<file path="config.mk">
export PLATFORM = ihp-sg13g2
export DESIGN_NAME = pipelined_adder
export DESIGN_NICKNAME = d
export VERILOG_FILES = /design/src/rtl/adder_pkg.sv /design/src/rtl/add_slice.sv /design/src/rtl/pipelined_adder.sv
export SDC_FILE = /design/constraint.sdc
export NUM_CORES = 1
export LEC_CHECK = 0
export BUFFER_PORTS_ARGS = -buffer_cell sg13g2_buf_2
export CAP_MARGIN = 30
export CORE_MARGIN = 24
export CORE_UTILIZATION = 63
export DETAILED_ROUTE_END_ITERATION = 10
export GPL_TIMING_DRIVEN = 0
export PLACE_DENSITY = 0.91
export SLEW_MARGIN = 25
export SYNTH_ARGS = -nofsm -noshare
export SYNTH_HDL_FRONTEND = slang
export SYNTH_SLANG_ARGS = --single-unit
export TNS_END_PERCENT = 30
</file>
<file path="constraint.sdc">
create_clock -name clk -period 4.05 [get_ports clk]
set_clock_uncertainty 0.05 [all_clocks]
set_input_delay 0.2025 -clock clk [delete_from_list [all_inputs] [get_ports clk]]
set_output_delay 0.2025 -clock clk [all_outputs]
set_load 0.01 [all_outputs]
</file>
<file path="src/rtl/adder_pkg.sv">
// Shared elaboration helpers for the pipelined adder: parameter legality
// and the per-stage chunk width.
package adder_pkg;

   function automatic bit params_legal(input int width, input int stages);
      return (width >= 1) && (stages >= 1) && ((width % stages) == 0);
   endfunction

   function automatic int chunk_width(input int width, input int stages);
      return (stages >= 1) ? (width / stages) : width;
   endfunction

endpackage

</file>
<file path="src/rtl/add_slice.sv">
// Combinational W-bit ripple adder slice; also reports the carry into its
// MSB so the last slice can derive signed overflow.
module add_slice #(
   parameter int W = 8
) (
   input  logic [W-1:0] i_a,
   input  logic [W-1:0] i_b,
   input  logic         i_ci,
   output logic [W-1:0] o_s,
   output logic         o_co,
   output logic         o_c_msb
);

   // Bit-serial ripple; o_c_msb ends up holding the carry entering bit W-1
   always_comb begin : ripple
      logic c;
      c       = i_ci;
      o_s     = '0;
      o_c_msb = 1'b0;
      for (int i = 0; i < W; i++) begin
         o_c_msb = c;
         o_s[i]  = i_a[i] ^ i_b[i] ^ c;
         c       = (i_a[i] & i_b[i]) | (c & (i_a[i] ^ i_b[i]));
      end
      o_co = c;
   end

endmodule

</file>
<file path="src/rtl/pipelined_adder.sv">
// STAGES-deep carry-pipelined adder/subtractor with valid/ready flow control.
// Operands shift right one chunk per stage; sum chunks accumulate in place.
module pipelined_adder
   import adder_pkg::*;
#(
   parameter int WIDTH  = 32,
   parameter int STAGES = 4
) (
   input  logic             clk,
   input  logic             rst_n,
   input  logic             in_valid,
   output logic             in_ready,
   input  logic [WIDTH-1:0] a,
   input  logic [WIDTH-1:0] b,
   input  logic             cin,
   input  logic             sub,
   output logic             out_valid,
   input  logic             out_ready,
   output logic [WIDTH-1:0] s,
   output logic             cout,
   output logic             ovf
);

   localparam int CHUNK = chunk_width(WIDTH, STAGES);

   if (!params_legal(WIDTH, STAGES)) begin : g_bad_params
      $error("pipelined_adder: need WIDTH >= 1, STAGES >= 1 and WIDTH a multiple of STAGES");
   end

   logic             w_en;
   logic [WIDTH-1:0] w_op_a   [STAGES];
   logic [WIDTH-1:0] w_op_b   [STAGES];
   logic [WIDTH-1:0] w_s_in   [STAGES];
   logic [WIDTH-1:0] w_s_next [STAGES];
   logic             w_ci     [STAGES];
   logic             w_v_in   [STAGES];
   logic [CHUNK-1:0] w_chunk  [STAGES];
   logic             w_co     [STAGES];
   logic             w_c_msb  [STAGES];

   logic [WIDTH-1:0] r_a [STAGES];
   logic [WIDTH-1:0] r_b [STAGES];
   logic [WIDTH-1:0] r_s [STAGES];
   logic             r_c [STAGES];
   logic             r_v [STAGES];
   logic             r_ovf;

   assign w_en     = ~r_v[STAGES-1] | out_ready;
   assign in_ready = w_en;

   for (genvar k = 0; k < STAGES; k++) begin : g_stage
      if (k == 0) begin : g_head
         // Subtraction is a + ~b + 1, so the head stage folds in the inversion
         assign w_op_a[k] = a;
         assign w_op_b[k] = sub ? ~b : b;
         assign w_ci[k]   = sub ? 1'b1 : cin;
         assign w_s_in[k] = '0;
         assign w_v_in[k] = in_valid;
      end else begin : g_body
         assign w_op_a[k] = r_a[k-1];
         assign w_op_b[k] = r_b[k-1];
         assign w_ci[k]   = r_c[k-1];
         assign w_s_in[k] = r_s[k-1];
         assign w_v_in[k] = r_v[k-1];
      end

      add_slice #(.W(CHUNK)) u_slice (
         .i_a     (w_op_a[k][CHUNK-1:0]),
         .i_b     (w_op_b[k][CHUNK-1:0]),
         .i_ci    (w_ci[k]),
         .o_s     (w_chunk[k]),
         .o_co    (w_co[k]),
         .o_c_msb (w_c_msb[k])
      );

      assign w_s_next[k] = w_s_in[k] | (WIDTH'(w_chunk[k]) << (k * CHUNK));
   end

   // Stage registers: all advance together on w_en, cleared by reset
   always_ff @(posedge clk) begin
      if (!rst_n) begin
         for (int k = 0; k < STAGES; k++) begin
            r_a[k] <= '0;
            r_b[k] <= '0;
            r_s[k] <= '0;
            r_c[k] <= 1'b0;
            r_v[k] <= 1'b0;
         end
         r_ovf <= 1'b0;
      end else if (w_en) begin
         for (int k = 0; k < STAGES; k++) begin
            r_a[k] <= w_op_a[k] >> CHUNK;
            r_b[k] <= w_op_b[k] >> CHUNK;
            r_s[k] <= w_s_next[k];
            r_c[k] <= w_co[k];
            r_v[k] <= w_v_in[k];
         end
         r_ovf <= w_c_msb[STAGES-1] ^ w_co[STAGES-1];
      end
   end

   assign out_valid = r_v[STAGES-1];
   assign s         = r_s[STAGES-1];
   assign cout      = r_c[STAGES-1];
   assign ovf       = r_ovf;

endmodule

</file>
* Yosys cells after proc, flatten, opt, wreduce, memory -nomap -nowiden *
Memory sizes are Yosys's and may differ from the RTL's.
Cells that the tools add are included.

storage, ports and cells
  register bits = 1
  RAM bits = 328
  input port bits = 70
  output and inout bits = 36
  word-level logic and storage cells = 219
  memories = 5

operators by class
  muxes and demuxes = 26
  bitwise gates (word level) = 187

memories
  memory  depth  width  read ports  clocked after Yosys merged registers in  wr ports  RTL line               RTL
  r_s     4      32     4           0                                        4         pipelined_adder.sv:43  logic [WIDTH-1:0] r_s [STAGES];
  r_a     4      24     3           0                                        4         pipelined_adder.sv:41  logic [WIDTH-1:0] r_a [STAGES];
  r_b     4      24     3           0                                        4         pipelined_adder.sv:42  logic [WIDTH-1:0] r_b [STAGES];
  r_c     4      1      4           0                                        4         pipelined_adder.sv:44  logic r_c [STAGES];
  r_v     4      1      4           0                                        4         pipelined_adder.sv:45  logic r_v [STAGES];

operators with widths
  kind                          number
  two-way mux 24 bit            8
  two-way mux 32 bit            5
  XOR 1 bit                     65
  bitwise AND 1 bit             64
  bitwise OR 1 bit              53
  NOT 32 bit                    1
  bitwise OR 32 x 16 -> 32 bit  1
  bitwise OR 32 x 24 -> 32 bit  1
  bitwise OR 32 bit             1
  two-way mux 1 bit             13
  NOT 1 bit                     1

* Logic depth before layout (Yosys ltp) *
Gate-level depths: netlist of run 1.

  depth after elaboration = 20
  gate-level depth with buffers = 9

* By module *
A second synthesis of run 1 with hierarchy kept.

second synthesis, totals
  cell total of the unflattened synthesis = 861
  area, all modules = 17579.4 um2

modules (own cells, without submodules)
  module           times used  cells an instance  area an instance (um2)
  pipelined_adder  1           641                15221.0
  add_slice        4           55                 589.6

* Worst setup path after synthesis of run 1 *
OpenSTA, ideal clock, no wires.

  kind = input -> register
  from = input b[0]
  to = memory r_s[0][4]
  data arrival time = 1179 ps
  required time = 3875 ps
  path slack = 2696 ps
  stages = 9
  path buffers = 1
  cell sequence = buf_8 -> a22oi_1 -> a221oi_1 -> a221oi_1 -> mux2_1 -> o21ai_1 -> a21oi_1 -> nor3_2 -> nor3_2

RTL lines
  what             RTL line               RTL
  start, declared  pipelined_adder.sv:14  input logic [WIDTH-1:0] b,
  end, declared    pipelined_adder.sv:43

==> flow_metrics.env, run 1 <==
export IMPL_core_region_area_um2=26060
export IMPL_wl_metal2_mm=20.42
export IMPL_fmax_ghz=0.4307
export IMPL_clk_path_buf_depth=3
export IMPL_postCtsSetupRepairBufs=0
export IMPL_final_util=0.8331
export IMPL_viasPerCell=6.009
export IMPL_r2r_slack_ns=2.02
export IMPL_cp_end_kind="primary output"
export IMPL_ys_seq_area_frac=0.5334
export IMPL_drive_above_1_share=0.1086
export IMPL_syn_area_um2=16990
export IMPL_hold_depth=4
export IMPL_layout_min_cycle_time_ns=2.322
export IMPL_syn_avg_cell_area_um2=15.65
export IMPL_critPathBufInv=8
export IMPL_clock_sinks=185
export IMPL_start_util=0.6520
export IMPL_synth_warnings=1
export IMPL_numCtsBuffers=49
export IMPL_final_setup_tns_ns=0
export IMPL_io_buffers=99
export IMPL_initialDrtViolationCount=745
export IMPL_yosysMostFrequentCell="nand2_1"
export IMPL_htreeDepth=5
export IMPL_drtPass1Iterations=5
export IMPL_final_setup_viol_count=0
export IMPL_power_total_uw=4773
export IMPL_arrival_ns=2.07
export IMPL_finalCritPeriodShare=0.5732
export IMPL_path_max_fanout=8
export IMPL_clk_latency_ns=0.37
export IMPL_worstMarginPinSlew_ns=0.3008
export IMPL_cts_resized=0
export IMPL_drv_fanout=1
export IMPL_violations="fanout limit"
export IMPL_place_congestion=0.5270
export IMPL_grt_setup_unrepaired="no"
export IMPL_cp_slowest_cell="buf_1"
export IMPL_finalMaxSlewViolations=0
export IMPL_antenna_found_initial=0
export IMPL_synth_top_flop_cell="dfrbpq_1"
export IMPL_hold_end="r_b[0][4]"
export IMPL_hold_path_class="in -> reg"
export IMPL_n_antenna_cell=0
export IMPL_synthToLayoutAreaGrowth_pct=27.78
export IMPL_route_detailed_drc=0
export IMPL_io_pins=106
export IMPL_dr_wl_metal4_mm=3.587
export IMPL_peakVddDrop_mv=4.171
export IMPL_gr_total_overflow=0
export IMPL_finalHoldViolCount=0
export IMPL_grt_start_max_net_pins=17
export IMPL_ys_top_cells_by_count="nand2_1, dfrbpq_1, a21oi_1, nor2_1, buf_1"
export IMPL_synth_area_leader_cell="dfrbpq_1"
export IMPL_clk_pin_slew_ns=0.03
export IMPL_grt_pass1_vias=9037
export IMPL_rr_worst_depth=10
export IMPL_power_density_nw_per_um2=219.8
export IMPL_die_height_um=212.2
export IMPL_worst_slack_ns=1.728
export IMPL_r2r_start="r_v[3]"
export IMPL_cts_root_buf="buf_8"
export IMPL_hpwl_mm=28.74
export IMPL_synth_cell_types=32
export IMPL_status="complete, but fails checks"
export IMPL_drtAntennaViolNets=0
export IMPL_num_rows=42
export IMPL_die_area_um2=45040
export IMPL_place_inst=1434
export IMPL_netlist_area_leader_share=0.5334
export IMPL_dieWidth_um=212.2
export IMPL_crit_chain="nor2b_1 > buf_1 > inv_1 > buf_1 > buf_1 > buf_1 > buf_1 > buf_1 > buf_2"
export IMPL_synth_seq_cells=185
export IMPL_crit_family="buffers and inverters"
export IMPL_grt_pass1_wl_mm=62.99
export IMPL_vias=9128
export IMPL_finalNonFillerCells=1519
export IMPL_postSynthCellCount=1086
export IMPL_max_cap_viol_count=0
export IMPL_synthTopCellsByArea="dfrbpq_1, nand2_1, a21oi_1"
export IMPL_max_stage_delay_ns=0.28
export IMPL_drt_total_wl_mm=41.14
export IMPL_place_worst_setup_slack_ns=2.044
export IMPL_critPathLaunchType="register"
export IMPL_maxSlewHeadroom=0.8800
export IMPL_tap_cells=0
export IMPL_nNetsFinal=1584
export IMPL_worstPathRequired_ns=3.80
export IMPL_detail_route_wl_per_cell_um=27.08
export IMPL_grt_usage=0.1211
export IMPL_r2r_end="r_s[3][23]"
export IMPL_cts_tree="built"
export IMPL_path_class="reg -> out"
export IMPL_hp_start="b[12]"
export IMPL_hold_buffers=29
export IMPL_power_leakage_uw=0.4379
export IMPL_metal3_length_mm=17.02
export IMPL_cpMostUsedCell="buf_1"
-- stage by stage --
| stage | hold WS, ns | cell area, µm² |
|---|---|---|
| 4_1_cts | 0.0002123 | 21710 |
| 3_5_place_dp | 0.2337 | 19700 |
| 6_report | 0.01365 | 21710 |
| 3_3_place_gp | 0.2319 | 19230 |
| 2_1_floorplan | 0.2229 | 18330 |
| 5_1_grt | 0.001730 | 21710 |
-- worst max path at each step --
| stage | start | endpoint | slack (ns) | depth (start not counted) |
|---|---|---|---|---|
| floorplan | b[0] | r_s[0][4] | 2.70 | 9 |
| global placement | out_ready | r_v[1] | 2.43 | 8 |
| detailed placement | out_ready | r_s[3][23] | 2.04 | 11 |
| CTS | r_v[3] | in_ready | 1.74 | 9 |
| global route | r_v[3] | in_ready | 1.60 | 9 |
| finish | r_v[3] | in_ready | 1.73 | 9 |
-- sequential cells by signal, indices dropped and copies added, names as in the netlist --
register  cells
ovf           1
r_a          48
r_b          48
r_c           4
r_s          80
r_v           4
-- tightest hold or removal path, delay by kind of cell --
kind,cells,cell delay [ns]
buf+inv,1,0.05
simple gates,2,0.10
xor+xnor,1,0.05
-- layer usage --
layer	vias up	global-route usage	share of wire
Metal5	-	0	0.0026
Metal4	14	0.01355	0.087
Metal3	545	0.1802	0.41
Metal2	4187	0.3058	0.50
Metal1	4382	-	-
-- final cells by class --
type	count	area, µm²
tie cells	185	1343
clock inverters	7	38.10
clock buffers	49	1504
multi-input cells	800	7194
fillers	915	4349
repair buffers	193	1843
inverters	24	132.5
flip-flops and latches	185	9063
plain buffers	76	595.1
-- placed cells by master (no fill, tap or decap), drive strengths merged, types with 7 or more instances in the layout --
cell type,instances
a21oi,158
a221oi,9
and2,11
buf,289
dfrbpq,185
dlygate4sd3,29
inv,31
nand2,278
nand2b,10
nand3,13
nor2,108
nor2b,7
nor3,53
o21ai,40
tiehi,185
xnor2,46
xor2,40
-- kinds of logic after synthesis --
family                 Yosys count  share of synthesized area
buffers and inverters          100                    0.04282
XOR/XNOR                        86                    0.07347
AO/OA/AOI/OAI                  216                     0.1208
flip-flops                     185                     0.5334
multiplexers                     2                   0.002136
other                            1                  0.0004271
AND/OR/NAND/NOR                496                     0.2270
-- report_power, final --
group	switching [µW]	internal [µW]
clock	597	1180
combinational	198	141
sequential	50.8	2610
Note: power is estimated with default switching activity, not from simulation.
==> run 2, diff against run 1 <==
- CORE_UTILIZATION: 63 -> 53
- PLACE_DENSITY: 0.91 -> 0.82
- clock period: 4.05 -> 2.1 ns (I/O delays scaled with it)
==> run 2 against run 1 <==
Effect of this change:
- the run still ends with fanout limit unresolved
- worst hold slack improved by 0.0088 ns
- sequential power grew 92%
- final area rose by 1.7%
- total power is 92% higher
- cell count grew 1.4%
- non-clock buffer count grew 22
- via count down 7.9%
- register-to-register slack got worse by 1.9 ns
==> flow_metrics.env, run 2 (synthesis results as in run 1) <==
export IMPL_finalNonFillerCells=1541
export IMPL_r2r_slack_ns=0.14
export IMPL_cts_root_buf="buf_8"
export IMPL_multiInputGateArea_um2=7194
export IMPL_num_rows=46
export IMPL_synthToLayoutAreaGrowth_pct=29.95
export IMPL_power_density_nw_per_um2=414.8
export IMPL_dieWidth_um=227.1
export IMPL_top_layer_used="Metal4"
export IMPL_place_area_um2=19700
export IMPL_final_setup_tns_ns=0
export IMPL_worstMarginPinSlew_ns=0.3091
export IMPL_drt_total_wl_mm=36.83
export IMPL_die_height_um=227.1
export IMPL_arrival_ns=2.15
export IMPL_fmax_ghz=0.5102
export IMPL_finalCritPeriodShare=0.9334
export IMPL_cts_tree="built"
export IMPL_cp_slowest_cell="buf_1"
export IMPL_path_max_fanout=8
export IMPL_r2r_start="r_v[3]"
export IMPL_antenna_found_initial=0
export IMPL_final_setup_viol_count=0
export IMPL_place_inst=1434
export IMPL_drtAntennaViolNets=0
export IMPL_regArea_um2=9063
export IMPL_r2r_end="r_s[3][10]"
export IMPL_nNetsFinal=1606
export IMPL_p_comb_frac=0.071
export IMPL_switching_share=0.1708
export IMPL_clk_pin_slew_ns=0.03
export IMPL_clk_latency_ns=0.37
export IMPL_postCtsSetupRepairBufs=0
export IMPL_grt_pass1_vias=8758
export IMPL_most_common_layout_cells="nand2_1, dfrbpq_1, tiehi"
export IMPL_drive_above_1_share=0.1103
export IMPL_crit_family="buffers and inverters"
export IMPL_grt_setup_unrepaired="no"
export IMPL_hold_depth=5
export IMPL_p_clk_frac=0.370
export IMPL_gr_total_overflow=0
export IMPL_max_cap_viol_count=0
export IMPL_violations="fanout limit"
export IMPL_hp_start="a[2]"
export IMPL_regMostFlops="r_s"
export IMPL_route_detailed_drc=0
export IMPL_start_util=0.5458
export IMPL_layout_min_cycle_time_ns=1.960
export IMPL_path_class="reg -> reg"
export IMPL_finalMaxSlewViolations=0
export IMPL_worst_slack_ns=0.1399
export IMPL_worstPathRequired_ns=2.29
export IMPL_dr_wl_metal4_mm=1.552
export IMPL_numCtsBuffers=49
export IMPL_detail_route_wl_per_cell_um=23.90
export IMPL_vias=8407
export IMPL_clk_path_buf_depth=3
export IMPL_status="complete, but fails checks"
export IMPL_peakVddDrop_mv=8.976
export IMPL_hold_path_class="in -> reg"
export IMPL_switching_power_uw=1564
export IMPL_drv_fanout=1
export IMPL_drtPass1Iterations=4
export IMPL_core_region_area_um2=31130
export IMPL_cp_end_kind="register"
export IMPL_viasPerCell=5.456
export IMPL_finalHoldViolCount=0
export IMPL_final_common_cell="nand2_1"
export IMPL_p_seq_frac=0.559
export IMPL_io_pins=106
export IMPL_max_stage_delay_ns=0.27
export IMPL_fin_area_um2=22080
export IMPL_htreeDepth=5
export IMPL_top_regs="r_s: 80 flops, r_a: 48 flops, r_b: 48 flops"
export IMPL_cpMostUsedCell="buf_1"
export IMPL_wl_metal2_mm=19.56
export IMPL_clock_sinks=185
export IMPL_fillerInstances=1416
export IMPL_grt_pass1_wl_mm=57.96
export IMPL_place_worst_setup_slack_ns=0.1645
export IMPL_io_buffers=99
export IMPL_place_congestion=0.5131
export IMPL_rr_worst_depth=10
export IMPL_hold_end="r_s[0][2]"
export IMPL_critPathBufInv=7
export IMPL_grt_start_max_net_pins=17
export IMPL_initialDrtViolationCount=376
export IMPL_n_antenna_cell=0
export IMPL_critPathLaunchType="register"
export IMPL_maxSlewHeadroom=0.8767
export IMPL_largest_reg_flops=80
export IMPL_crit_chain="nor2b_1 > buf_1 > buf_1 > buf_1 > buf_2 > buf_1 > buf_1 > buf_1 > nand2_1 > a21oi_1"
export IMPL_metal3_length_mm=15.72
export IMPL_die_area_um2=51550
export IMPL_p_int_uw=7594
export IMPL_grt_usage=0.09655
export IMPL_tap_cells=0
export IMPL_hold_slack_ns=0.02250
export IMPL_power_leakage_uw=0.7112
export IMPL_hpwl_mm=28.17
run 2: changes by cell type in the layout (fill, tap and decap cells not counted), sizes merged:
cell         previous run  this run
dlygate4sd3            29        51
run 2: worst min-delay path, stage by stage:
cell and delay, ns:
buf_2 0.07, xor2_1 0.07, xnor2_1 0.06, nor2_1 0.06
nor3_1 0.04
run 2: layout make-up:
class	count	area share
inverters	24	0.005998
repair buffers	215	0.1001
clock inverters	7	0.001726
clock buffers	49	0.06812
flip-flops and latches	185	0.4104
plain buffers	76	0.02703
tie cells	185	0.06081
multi-input cells	800	0.3258
run 2: worst max path at each step:
stage          startpoint          to  slack [ns]  cells after the start
6_report           r_v[3]  r_s[3][10]        0.14                     10
5_1_grt            r_v[3]  r_s[3][10]        0.01                     10
4_1_cts            r_v[3]    in_ready        0.01                      9
3_5_place_dp       r_v[3]  r_a[0][50]        0.16                     10
3_3_place_gp       r_v[3]  r_s[2][16]        0.44                      7
2_1_floorplan  r_b[0][48]         ovf        0.78                      8
run 2: stage by stage:
| step | total power, µW | util |
|---|---|---|
| floorplan | 5519 | - |
| global placement | 5686 | 0.6176 |
| detailed placement | 5731 | 0.6327 |
| CTS | 9158 | 0.7091 |
| global route | 9413 | 0.7093 |
| finish | 9159 | 0.7093 |
run 2: power groups by stage:
stage          Combinational (µW)  Clock, µW  Sequential, µW
2_1_floorplan                 384          0            5130
3_3_place_gp                  533          0            5150
3_5_place_dp                  570          0            5160
4_1_cts                       635       3400            5120
5_1_grt                       722       3550            5140
6_report                      649       3390            5120
run 2: metal layers:
layer / global-route usage / vias to the layer above
Metal1: - / 4437
Metal2: 0.2410 / 3775
Metal3: 0.1493 / 195
Metal4: 0.006388 / 0
Metal5: 0 / -
run 2: timing repair:
action                                  4_1_cts  5_1_grt
resized for setup                             1        4
hold endpoints to repair                     54        0
hold buffers                                 51        0
endpoints found under the setup margin        1       13
==> run 3, diff against run 2 <==
- GPL_ROUTABILITY_DRIVEN: not set -> 0
- PLACE_DENSITY: 0.82 -> 0.79
==> run 3 against run 2 <==
Effect of this change:
- the run still ends with fanout limit unresolved
- count of clock-buffer cells in the layout stayed put
- die area stayed put
- sequential share of layout area is essentially flat
- combinational power about the same
- total power fell by 0.22%
- worst hold slack improved by 0.045 ns
- flip-flop and latch count is the same
- final area hardly changed
- first-iteration DRC count up 20%
==> flow_metrics.env, run 3 (synthesis results as in run 1) <==
export IMPL_status="complete, but fails checks"
export IMPL_violations="fanout limit"
export IMPL_worstMarginPinSlew_ns=0.3058
export IMPL_top_regs="r_s: 80 flops, r_a: 48 flops, r_b: 48 flops"
export IMPL_hold_path_class="in -> reg"
export IMPL_finalMaxSlewViolations=0
export IMPL_r2r_end="r_a[0][18]"
export IMPL_cts_tree="built"
export IMPL_viasPerCell=5.513
export IMPL_num_rows=46
export IMPL_rr_worst_depth=10
export IMPL_initialDrtViolationCount=452
export IMPL_grt_usage=0.09534
export IMPL_clk_path_buf_depth=3
export IMPL_r2r_start="r_v[3]"
export IMPL_critical_path_startpoint="r_v[3]"
export IMPL_p_clk_frac=0.368
export IMPL_drt_total_wl_mm=36.71
export IMPL_grt_pass1_wl_mm=56.97
export IMPL_final_setup_tns_ns=0
export IMPL_io_pins=106
export IMPL_clk_latency_ns=0.37
export IMPL_numCtsBuffers=49
export IMPL_p_comb_frac=0.071
export IMPL_final_util=0.7099
export IMPL_vias=8501
export IMPL_grt_pass1_vias=8654
export IMPL_arrival_ns=1.77
export IMPL_synthToLayoutAreaGrowth_pct=30.06
export IMPL_die_height_um=227.1
export IMPL_r2r_slack_ns=0.21
export IMPL_p_seq_frac=0.560
export IMPL_start_util=0.5458
export IMPL_drtPass1Iterations=4
export IMPL_die_area_um2=51550
export IMPL_n_antenna_cell=0
export IMPL_max_cap_viol_count=0
export IMPL_finalNonFillerCells=1542
export IMPL_htreeDepth=5
export IMPL_p_int_uw=7595
export IMPL_drive_above_1_share=0.1109
export IMPL_path_class="reg -> out"
export IMPL_route_detailed_drc=0
export IMPL_switching_power_uw=1543
export IMPL_clock_sinks=185
export IMPL_worst_slack_ns=0.1784
export IMPL_cts_root_buf="buf_8"
export IMPL_io_buffers=99
export IMPL_final_common_cell="nand2_1"
export IMPL_power_density_nw_per_um2=413.5
export IMPL_switching_share=0.1689
export IMPL_detail_route_wl_per_cell_um=23.80
export IMPL_core_region_area_um2=31130
export IMPL_clk_pin_slew_ns=0.03
export IMPL_tap_cells=0
export IMPL_hold_slack_ns=0.06766
export IMPL_regArea_um2=9063
export IMPL_regMostFlops="r_s"
export IMPL_drtAntennaViolNets=0
export IMPL_grt_setup_unrepaired="no"
export IMPL_finalCritPeriodShare=0.9150
export IMPL_path_max_fanout=8
export IMPL_place_worst_setup_slack_ns=0.06246
export IMPL_peakVddDrop_mv=8.541
export IMPL_fillerInstances=1418
export IMPL_largest_reg_flops=80
export IMPL_multiInputGateArea_um2=7194
export IMPL_finalHoldViolCount=0
export IMPL_hpwl_mm=28.19
export IMPL_dieWidth_um=227.1
export IMPL_grt_start_max_net_pins=17
export IMPL_critPathLaunchType="register"
export IMPL_most_common_layout_cells="nand2_1, dfrbpq_1, tiehi"
export IMPL_gr_total_overflow=0
export IMPL_critPathCapture="in_ready"
export IMPL_antenna_found_initial=0
export IMPL_power_leakage_uw=0.7105
export IMPL_final_setup_viol_count=0
export IMPL_worstPathRequired_ns=1.95
export IMPL_layout_min_cycle_time_ns=1.922
export IMPL_drv_fanout=1
export IMPL_cp_end_kind="primary output"
export IMPL_nNetsFinal=1607
export IMPL_maxSlewHeadroom=0.8780
export IMPL_fmax_ghz=0.5204
export IMPL_place_inst=1433
-- run 3: per-stage QoR --
step	power [µW]	area, µm²
after CTS	9149	22080
final	9139	22100
after global routing	9409	22100
after detailed placement	5729	19690
after global placement	5687	19230
after floorplan	5519	18330
-- run 3: timing repair --
item / 4_1_cts / 5_1_grt
pin swaps: 0 / 0
gates resized for setup: 1 / 5
setup buffers: 0 / 0
hold buffers: 52 / 0
hold endpoints to repair: 54 / 0
endpoints found under the setup margin: 1 / 62
-- run 3: power groups by stage --
stage / sequential [µW] / clock [µW] / combinational [µW]
global route: 5140 / 3550 / 725
detailed placement: 5160 / 0 / 569
finish: 5120 / 3370 / 650
floorplan: 5130 / 0 / 384
global placement: 5150 / 0 / 534
CTS: 5120 / 3390 / 635
-- run 3: metal layers --
layer | GRT usage | part of all wire | wire (µm)
Metal5 | 0 | 0.0028 | 104
Metal4 | 0.002811 | 0.038 | 1382
Metal2 | 0.2345 | 0.52 | 19040
Metal3 | 0.1529 | 0.44 | 16180
-- run 3: worst min-delay path by stage --
stage	slack, ns	to	cells past startpoint	from
2_1_floorplan	0.17	r_a[0][0]	2	a[8]
3_3_place_gp	0.23	r_s[2][1]	2	r_s[2][1]
3_5_place_dp	0.23	r_a[0][22]	3	a[30]
4_1_cts	0.03	r_s[0][2]	5	a[2]
5_1_grt	0.05	r_s[0][2]	5	b[2]
6_report	0.07	r_s[0][0]	5	a[0]
-- run 3: final cells by class --
| type | count | share of cell area |
|---|---|---|
| clock inverters | 7 | 0.001724 |
| flip-flops and latches | 185 | 0.4101 |
| tie cells | 185 | 0.06076 |
| clock buffers | 49 | 0.06806 |
| inverters | 24 | 0.005993 |
| multi-input cells | 800 | 0.3255 |
| repair buffers | 216 | 0.1009 |
| plain buffers | 76 | 0.02693 |
-- run 3: worst max-delay path, cell delays in order, from the launching register on --
cell and delay, ns:
dfrbpq_1 0.19, nor2b_1 0.19, buf_1 0.14, inv_1 0.06, buf_2 0.13, buf_1 0.15, buf_2 0.16, buf_1 0.12
buf_2 0.14, buf_2 0.11
